--- src/rtl/z80fi_insn_recorder.sv ---
// z80fi retirement-packet recorder: splits per-clock core activity at M1 boundaries into one packet per instruction.
// Optional first-read capture is enabled by defining Z80FI_RECORD_MEM_RD_EN.

`ifndef CYCLE_NONE
`define CYCLE_NONE     3'd0
`define CYCLE_M1       3'd1
`define CYCLE_RD_MEM   3'd2
`define CYCLE_WR_MEM   3'd3
`define CYCLE_RDWR_MEM 3'd4
`define CYCLE_RD_IO    3'd5
`define CYCLE_WR_IO    3'd6
`define CYCLE_INTERNAL 3'd7
`endif

module z80fi_insn_recorder #(
   parameter int unsigned TCYC_W = 5,
   parameter int unsigned REGS_W = 128
) (
   input  logic              clk,
   input  logic              reset,
   input  logic              cpu_m1_start,
   input  logic              cpu_mcycle_start,
   input  logic [2:0]        cpu_mcycle_type,
   input  logic              cpu_fetch_valid,
   input  logic [7:0]        cpu_fetch_data,
   input  logic              cpu_mem_wr,
   input  logic [15:0]       cpu_mem_waddr,
   input  logic [7:0]        cpu_mem_wdata,
   input  logic [REGS_W-1:0] cpu_regs,
`ifdef Z80FI_RECORD_MEM_RD_EN
   input  logic              cpu_mem_rd,
   input  logic [15:0]       cpu_mem_raddr,
   input  logic [7:0]        cpu_mem_rdata,
   output logic              z80fi_mem_rd,
   output logic [15:0]       z80fi_bus_raddr,
   output logic [7:0]        z80fi_bus_rdata,
`endif
   output logic              z80fi_valid,
   output logic [31:0]       z80fi_insn,
   output logic [2:0]        z80fi_insn_len,
   output logic [REGS_W-1:0] z80fi_regs_in,
   output logic [REGS_W-1:0] z80fi_regs_out,
   output logic              z80fi_mem_wr,
   output logic [15:0]       z80fi_bus_waddr,
   output logic [7:0]        z80fi_bus_wdata,
   output logic [2:0]        z80fi_mcycle_type1,
   output logic [2:0]        z80fi_mcycle_type2,
   output logic [2:0]        z80fi_mcycle_type3,
   output logic [TCYC_W-1:0] z80fi_tcycles1,
   output logic [TCYC_W-1:0] z80fi_tcycles2,
   output logic [TCYC_W-1:0] z80fi_tcycles3,
   output logic              z80fi_overflow
);

   localparam int unsigned NMC = 3;
   localparam logic [TCYC_W-1:0] TC_MAX = '1;

   typedef enum logic {IDLE, RUN} state_t;
   state_t state;

   // Accumulators for the instruction currently executing
   logic [31:0]       acc_insn,  b_insn,  n_insn;
   logic [2:0]        acc_len,   b_len,   n_len;
   logic [2:0]        acc_idx,   b_idx,   n_idx;
   logic [2:0]        acc_type [NMC];
   logic [2:0]        b_type   [NMC];
   logic [2:0]        n_type   [NMC];
   logic [TCYC_W-1:0] acc_tc   [NMC];
   logic [TCYC_W-1:0] b_tc     [NMC];
   logic [TCYC_W-1:0] n_tc     [NMC];
   logic              acc_wr,    b_wr,    n_wr;
   logic [15:0]       acc_waddr, b_waddr, n_waddr;
   logic [7:0]        acc_wdata, b_wdata, n_wdata;
   logic              acc_ovf,   b_ovf,   n_ovf;
   logic [REGS_W-1:0] acc_regs_in;
   logic              mc_start;
`ifdef Z80FI_RECORD_MEM_RD_EN
   logic              acc_rd,    b_rd,    n_rd;
   logic [15:0]       acc_raddr, b_raddr, n_raddr;
   logic [7:0]        acc_rdata, b_rdata, n_rdata;
`endif

   // M1 start also opens M-cycle 1, even if the core omits the mcycle strobe
   assign mc_start = cpu_mcycle_start | cpu_m1_start;

   // Next accumulator state: restart on M1, then fold in this clock's events
   always_comb begin
      b_insn  = acc_insn;
      b_len   = acc_len;
      b_idx   = acc_idx;
      b_type  = acc_type;
      b_tc    = acc_tc;
      b_wr    = acc_wr;
      b_waddr = acc_waddr;
      b_wdata = acc_wdata;
      b_ovf   = acc_ovf;
`ifdef Z80FI_RECORD_MEM_RD_EN
      b_rd    = acc_rd;
      b_raddr = acc_raddr;
      b_rdata = acc_rdata;
`endif
      if (cpu_m1_start) begin
         b_insn  = '0;
         b_len   = '0;
         b_idx   = '0;
         for (int i = 0; i < NMC; i++) begin
            b_type[i] = `CYCLE_NONE;
            b_tc[i]   = '0;
         end
         b_wr    = 1'b0;
         b_waddr = '0;
         b_wdata = '0;
         b_ovf   = 1'b0;
`ifdef Z80FI_RECORD_MEM_RD_EN
         b_rd    = 1'b0;
         b_raddr = '0;
         b_rdata = '0;
`endif
      end

      n_insn  = b_insn;
      n_len   = b_len;
      n_idx   = b_idx;
      n_type  = b_type;
      n_tc    = b_tc;
      n_wr    = b_wr;
      n_waddr = b_waddr;
      n_wdata = b_wdata;
      n_ovf   = b_ovf;
`ifdef Z80FI_RECORD_MEM_RD_EN
      n_rd    = b_rd;
      n_raddr = b_raddr;
      n_rdata = b_rdata;
`endif

      if (cpu_fetch_valid) begin
         if (b_len < 3'd4) begin
            for (int i = 0; i < 4; i++)
               if (b_len == 3'(i)) n_insn[8*i +: 8] = cpu_fetch_data;
            n_len = b_len + 3'd1;
         end else begin
            n_ovf = 1'b1;
         end
      end

      // Index 4 means "past the recorded M-cycles"; nothing further is counted
      if (mc_start) begin
         if (b_idx < 3'(NMC)) begin
            n_idx = b_idx + 3'd1;
         end else begin
            n_idx = 3'(NMC + 1);
            n_ovf = 1'b1;
         end
      end

      for (int i = 0; i < NMC; i++) begin
         if (n_idx == 3'(i + 1)) begin
            if (mc_start) n_type[i] = cpu_mcycle_type;
            if (b_tc[i] == TC_MAX) n_ovf = 1'b1;
            else                   n_tc[i] = b_tc[i] + TCYC_W'(1);
         end
      end

      if (cpu_mem_wr) begin
         if (!b_wr) begin
            n_wr    = 1'b1;
            n_waddr = cpu_mem_waddr;
            n_wdata = cpu_mem_wdata;
         end else begin
            n_ovf = 1'b1;
         end
      end

`ifdef Z80FI_RECORD_MEM_RD_EN
      if (cpu_mem_rd && !cpu_fetch_valid) begin
         if (!b_rd) begin
            n_rd    = 1'b1;
            n_raddr = cpu_mem_raddr;
            n_rdata = cpu_mem_rdata;
         end else begin
            n_ovf = 1'b1;
         end
      end
`endif
   end

   // FSM, accumulator registers and packet emission
   always_ff @(posedge clk or posedge reset) begin
      if (reset) begin
         state              <= IDLE;
         acc_insn           <= '0;
         acc_len            <= '0;
         acc_idx            <= '0;
         for (int i = 0; i < NMC; i++) begin
            acc_type[i] <= `CYCLE_NONE;
            acc_tc[i]   <= '0;
         end
         acc_wr             <= 1'b0;
         acc_waddr          <= '0;
         acc_wdata          <= '0;
         acc_ovf            <= 1'b0;
         acc_regs_in        <= '0;
         z80fi_valid        <= 1'b0;
         z80fi_insn         <= '0;
         z80fi_insn_len     <= '0;
         z80fi_regs_in      <= '0;
         z80fi_regs_out     <= '0;
         z80fi_mem_wr       <= 1'b0;
         z80fi_bus_waddr    <= '0;
         z80fi_bus_wdata    <= '0;
         z80fi_mcycle_type1 <= `CYCLE_NONE;
         z80fi_mcycle_type2 <= `CYCLE_NONE;
         z80fi_mcycle_type3 <= `CYCLE_NONE;
         z80fi_tcycles1     <= '0;
         z80fi_tcycles2     <= '0;
         z80fi_tcycles3     <= '0;
         z80fi_overflow     <= 1'b0;
`ifdef Z80FI_RECORD_MEM_RD_EN
         acc_rd             <= 1'b0;
         acc_raddr          <= '0;
         acc_rdata          <= '0;
         z80fi_mem_rd       <= 1'b0;
         z80fi_bus_raddr    <= '0;
         z80fi_bus_rdata    <= '0;
`endif
      end else begin
         z80fi_valid <= 1'b0;
         if (cpu_m1_start || state == RUN) begin
            acc_insn  <= n_insn;
            acc_len   <= n_len;
            acc_idx   <= n_idx;
            acc_type  <= n_type;
            acc_tc    <= n_tc;
            acc_wr    <= n_wr;
            acc_waddr <= n_waddr;
            acc_wdata <= n_wdata;
            acc_ovf   <= n_ovf;
`ifdef Z80FI_RECORD_MEM_RD_EN
            acc_rd    <= n_rd;
            acc_raddr <= n_raddr;
            acc_rdata <= n_rdata;
`endif
         end
         if (cpu_m1_start) begin
            state       <= RUN;
            acc_regs_in <= cpu_regs;
            if (state == RUN) begin
               z80fi_valid        <= 1'b1;
               z80fi_insn         <= acc_insn;
               z80fi_insn_len     <= acc_len;
               z80fi_regs_in      <= acc_regs_in;
               z80fi_regs_out     <= cpu_regs;
               z80fi_mem_wr       <= acc_wr;
               z80fi_bus_waddr    <= acc_waddr;
               z80fi_bus_wdata    <= acc_wdata;
               z80fi_mcycle_type1 <= acc_type[0];
               z80fi_mcycle_type2 <= acc_type[1];
               z80fi_mcycle_type3 <= acc_type[2];
               z80fi_tcycles1     <= acc_tc[0];
               z80fi_tcycles2     <= acc_tc[1];
               z80fi_tcycles3     <= acc_tc[2];
               z80fi_overflow     <= acc_ovf;
`ifdef Z80FI_RECORD_MEM_RD_EN
               z80fi_mem_rd       <= acc_rd;
               z80fi_bus_raddr    <= acc_raddr;
               z80fi_bus_rdata    <= acc_rdata;
`endif
            end
         end
      end
   end

endmodule

--- config.mk ---
export PLATFORM = asap7
export DESIGN_NAME = z80fi_insn_recorder
export DESIGN_NICKNAME = d
export VERILOG_FILES = /design/src/rtl/z80fi_insn_recorder.sv
export SDC_FILE = /design/constraint.sdc
export NUM_CORES = 1
export LEC_CHECK = 0
export ABC_AREA = 1
export ABC_CLOCK_PERIOD_IN_PS = 1222
export BUFFER_PORTS_ARGS = -buffer_cell BUFx4_ASAP7_75t_R
export CORE_MARGIN = 2
export CORE_UTILIZATION = 30
export CORNER = BC
export CTS_BUF_LIST = BUFx4_ASAP7_75t_R BUFx8_ASAP7_75t_R
export DETAILED_ROUTE_END_ITERATION = 8
export MAX_ROUTING_LAYER = M5
export PLACE_DENSITY = 0.6
export SLEW_MARGIN = 20
export SYNTH_ARGS = -nofsm -noshare
export SYNTH_HDL_FRONTEND = slang
export SYNTH_SLANG_ARGS = --single-unit
--- constraint.sdc ---
# times in ps, capacitances in fF
create_clock -name clk -period 1222 [get_ports clk]
set_input_delay 61.1 -clock clk [delete_from_list [all_inputs] [get_ports clk]]
set_output_delay 61.1 -clock clk [all_outputs]
set_load 1 [all_outputs]
### Word-level counts from Yosys, hierarchy flattened

Index checks and enable logic that the tools add are counted.

* flip-flop bits (word level): 559
* bits of input ports: 169
* output and inout bits: 342
* logic and storage cells: 100

* add/sub/neg operators: 5
* order comparisons: 2
* equality and inequality tests: 9
* multiplexer cells: 50
* bitwise operators: 1
* reductions and logical operators: 3

Operator list (count)
* 32-bit two-way mux: 3
* 8-bit two-way mux: 7
* 16-bit two-way mux: 3
* 3-bit two-way mux: 12
* 5-bit two-way mux: 6
* 1-bit two-way mux: 17
* 5-bit by 1-bit adder with 5-bit output, second input constant: 3
* 5-bit == test, second input constant: 3
* 15-bit two-way mux: 1
* 3-bit by 2-bit == test with 1-bit output, second input constant: 4
* 9-bit two-way mux: 1
* 3-bit by 1-bit adder with 3-bit output, second input constant: 2
* 3-bit by 1-bit == test with 1-bit output, second input constant: 2
* 3-bit logical NOT: 1
* 3-bit by 2-bit < comparator with 1-bit output, second input constant: 1
* 3-bit < comparator, second input constant: 1
* 2-bit AND reduction: 1
* 1-bit logical OR: 1
* 1-bit bitwise OR: 1

### Depth between registers and ports, before layout

* depth after elaboration: 14
* gate-level depth with buffers: 11
* gate-level depth less buffers: 10

### Least setup slack after synthesis

OpenSTA, ideal clock, no wires.

* path kind: input port to flip-flop
* start: in cpu_m1_start
* end: reg acc_tc[13] in the netlist's numbering
* setup time: 14.9 ps
* arrival time: 197.5 ps
* data required time: 1207.1 ps
* setup slack: 1009.5 ps
* stages: 11
* buffers on the path: 1
* cell sequence: BUFx6f > INVx4 > NAND2x1 > NAND2x2 > NAND2x2 > INVx3 > NAND2x2 > NOR2x2 > NAND2x1 > OAI21x1 > NAND2x2

* word-level cells in the longest chain between the ends: 6
* elaborated cells between the ends (all ways): 13
* classes of those cells: 2 x add/sub; 1 x order compare; 2 x eq/ne; 6 x mux; 1 x bitwise; 1 x reduce/logical

RTL lines
* start: declaration: line 21 `input logic cpu_m1_start,`
* 3-bit two-way mux: line 102 `if (cpu_m1_start) begin`
* 3-bit by 1-bit adder with 3-bit output or 3-bit by 2-bit < comparator with 1-bit output (tied branches): line 149, 148
* 3-bit two-way mux: line 148 `if (b_idx < 3'(NMC)) begin`
* 3-bit two-way mux: line 147 `if (mc_start) begin`
* 3-bit by 1-bit == test with 1-bit output: line 157 `if (n_idx == 3'(i + 1)) begin`
* 5-bit two-way mux: line 157
* end signal: assignment: line 233 `acc_tc <= n_tc;`
* end: declaration: line 68 `logic [TCYC_W-1:0] acc_tc [NMC];`

Several ways; a longest one is shown, not always the timed one.
A chain may end at the register's enable or synchronous reset.

### Worst setup path in the final report

* start: reg state
* end: reg acc_waddr[4]

* word-level cells in the longest chain between the ends: 1

RTL lines
* start: declaration: line 59 `state_t state;`
* start signal: assignment: line 190 `state <= IDLE;`
* start signal: assignment: line 245 `state <= RUN;`
* 1-bit logical OR: line 228 `if (cpu_m1_start || state == RUN) begin`
* end signal: assignment: line 235 `acc_waddr <= n_waddr;`
* end: declaration: line 72 `logic [15:0] acc_waddr, b_waddr, n_waddr;`

Every way passes these cells.

==> impl_results.md <==
* Total Routing Usage GR at 0.0913
* CP endpoint kind: flip-flop
* Via density at 6.22
* Largest net degree at the start of global routing at 129
* Crit-path max FO at 31
* Critical path arrival at 512 ps
* Top post-synthesis cells by area: DFFASRHQNx1, NOR2x1, AO21x1, INVx1, BUFx2
* Seq cells post-synth at 559
* Initial drt markers at 512
* Most frequent cells in the layout: DFFASRHQNx1, TIEHIx1, BUFx4
* CTS max path bufs at 3
* Leak at 191 nW
* Gpl congestion at 0.625
* Clock Sinks at 559
* Inserted Diodes at 0
* Num CTS Buffers at 70
* Drt first pass iters at 4
* Worst min-delay path class: input pin to flip-flop
* Syn avg cell area at 0.152 um^2
* Post-route setup slack at 773 ps
* Setup TNS at 0 ps
* Chip Height at 38.2 um
* H-tree Lvls at 3
* Tcrit/Tclk final at 0.367
* Clk Latency, worst-skew pair at 71 ps
* Post-route DRC violation count at 0
* Worst Tran Pin Value at 253 ps
* DR vias at 23360
* Placed wire-length estimate at 6.36 mm
* Fmax at 2230 MHz
* Synth Warn # at 1
* Unrepaired setup endpoints after global routing: no
* Root Driver: BUFx8
* Drt total wl at 8.69 mm
* Critical Path, Cell by Cell: INVx2, NOR2x1, INVx1, AND2x2, AO32x1
* Wire per inst at 2.31 um
* Final setup viols at 0
* Critical path class: flip-flop to flip-flop
* Post-CTS Setup Bufs at 0
* Worst slack, placed at 785 ps
* Power per cell area at 3480 nW/um^2
* Syn Std Cell Area at 351 um^2
* Status: finished clean
* Delay-heaviest family, CP: simple AND/OR/NAND/NOR gates
* Final hold vios at 0
* Max-Cap Viols at 0
* Port bufs at 510
* Starting density of the core at 0.303
* Die area at 1460 um^2
* Post-synthesis sequential area ratio at 0.603
* Number of global-route vias before repair at 20950
* First-pass GRT wire length at 12.9 mm
* GR Overflow Total at 0
* Yosys top cell by area: DFFASRHQNx1
* Die Wd at 38.2 um
* CP required at 1285 ps
* IO Count at 511
* Fraction of layout cells with a size suffix above 1 at 0.214
* Fin nets at 3564
* Total core area at 1160 um^2
* Final Slew Violations at 0
* Synth-to-layout area growth at 28.6%
* Worst Clk Skew at 4.50 ps
* ANT nets after route at 0
* TritonCTS clock tree: done
* Post-synth top area share at 0.603
* Startpoint types: flip-flop
* Final min period at 449 ps
* Worst path bufs/invs at 2
* Slowest stage cell, crit path: INVx1
* Gate Count Post-Synth at 2313
* Site row count at 126
* Max_slew headroom at 0.209
* Cell variety after synth at 36
* Worst-path clk slew at 14 ps
* Max stage delay on crit path at 121 ps
* Max VDD drop at 0.847 mV
-- report_power, final --
part           leakage, nW  switching (W)  internal [W]
logic                  113       0.000160      0.000163
clock network         15.0       0.000256      0.000355
registers             62.7      0.0000428      0.000596
total                  191       0.000459       0.00111
-- flip-flops by register name, summed over array words and instances (netlist names), 5 cells and up --
signal	flops
z80fi_insn	32
acc_regs_in	128
z80fi_tcycles3	5
z80fi_bus_waddr	16
acc_type	9
acc_insn	32
z80fi_tcycles2	5
z80fi_regs_out	128
acc_waddr	16
z80fi_tcycles1	5
acc_wdata	8
z80fi_bus_wdata	8
z80fi_regs_in	128
acc_tc	15
-- layer usage --
metal  track usage  routed length [um]
M2           0.149                3210
M3           0.136                4010
M4          0.0333                 954
M5          0.0272                 509
M6               -                   0
M7               -                   0
-- cell type report --
class                           instances  area, um^2
Clock inverter                         13       0.904
Sequential cell                       559         212
Inverter                              439        19.5
Fill cell                            5692         709
Clock buffer                          106        16.9
Tie cell                              559        24.5
Multi-Input combinational cell       1189         110
Timing Repair Buffer                  577        58.9
Tap cell                              316        9.21
-- kinds of logic after synthesis --
| group | after synthesis | synth area share |
|---|---|---|
| AND/OR/NAND/NOR | 586 | 0.151 |
| flip-flops | 559 | 0.603 |
| other | 1 | 0.000124 |
| buffers and inverters | 564 | 0.0832 |
| AO/OA/AOI/OAI | 598 | 0.160 |
| XOR/XNOR | 5 | 0.00241 |
-- what timing repair did --
action                                 in CTS  in global routing
hold buffers                               43                  1
gates resized for setup                     0                  0
endpoints found under the hold margin      55                  8
-- synthesized netlist by cell type, drive strengths merged --
| cell | number |
|---|---|
| AOI22 | 3 |
| AND2 | 6 |
| OR2 | 2 |
| AND3 | 12 |
| NAND3 | 6 |
| AO22 | 10 |
| NOR3 | 5 |
| AOI221 | 1 |
| OAI22 | 20 |
| INV | 439 |
| DFFASRHQN | 559 |
| OAI21 | 11 |
| AOI21 | 24 |
| OA21 | 8 |
| XNOR2 | 1 |
| AO32 | 28 |
| BUF | 125 |
| OR3 | 2 |
| XOR2 | 4 |
| AO21 | 493 |
| AND5 | 2 |
| NAND2 | 26 |
| NOR2 | 525 |
| TIEHI | 1 |
-- stage by stage --
step / std cells / total power (W) / cell area (um^2) / hold slack (ps) / utilization
2_1_floorplan: 2871 / 0.000857 / 376 / 37.8 / -
3_5_place_dp: 3590 / 0.000971 / 429 / 39.1 / 0.370
4_1_cts: 3752 / 0.00159 / 450 / 0.00195 / 0.388
6_report: 3758 / 0.00157 / 452 / 8.03 / 0.389
5_1_grt: 3758 / 0.00163 / 452 / 0.322 / 0.389
3_3_place_gp: 3590 / 0.000970 / 429 / 38.9 / 0.370
-- worst reg2reg max path: stages, from the launching register on --
cell	delay, ps
DFFASRHQNx1	72
INVx2	23
NOR2x1	105
INVx1	128
AND2x2	65
AO32x1	49
-- final timing paths --
| kind | cells after the start | to | slack [ps] | startpoint |
|---|---|---|---|---|
| worst min-delay path | 2 | acc_regs_in[6] | 8 | cpu_regs[6] |
| max in group asynchronous | 6 | acc_insn[10] | 965 | reset |
| worst max-delay path | 5 | acc_waddr[4] | 773 | state |
| worst min register to register | 1 | acc_insn[14] | 39 | acc_insn[14] |
| min in group asynchronous | 3 | z80fi_regs_out[81] | 14 | reset |
| worst max register to register | 5 | acc_waddr[4] | 773 | state |
No activity file was read; power rests on OpenSTA's default activity.
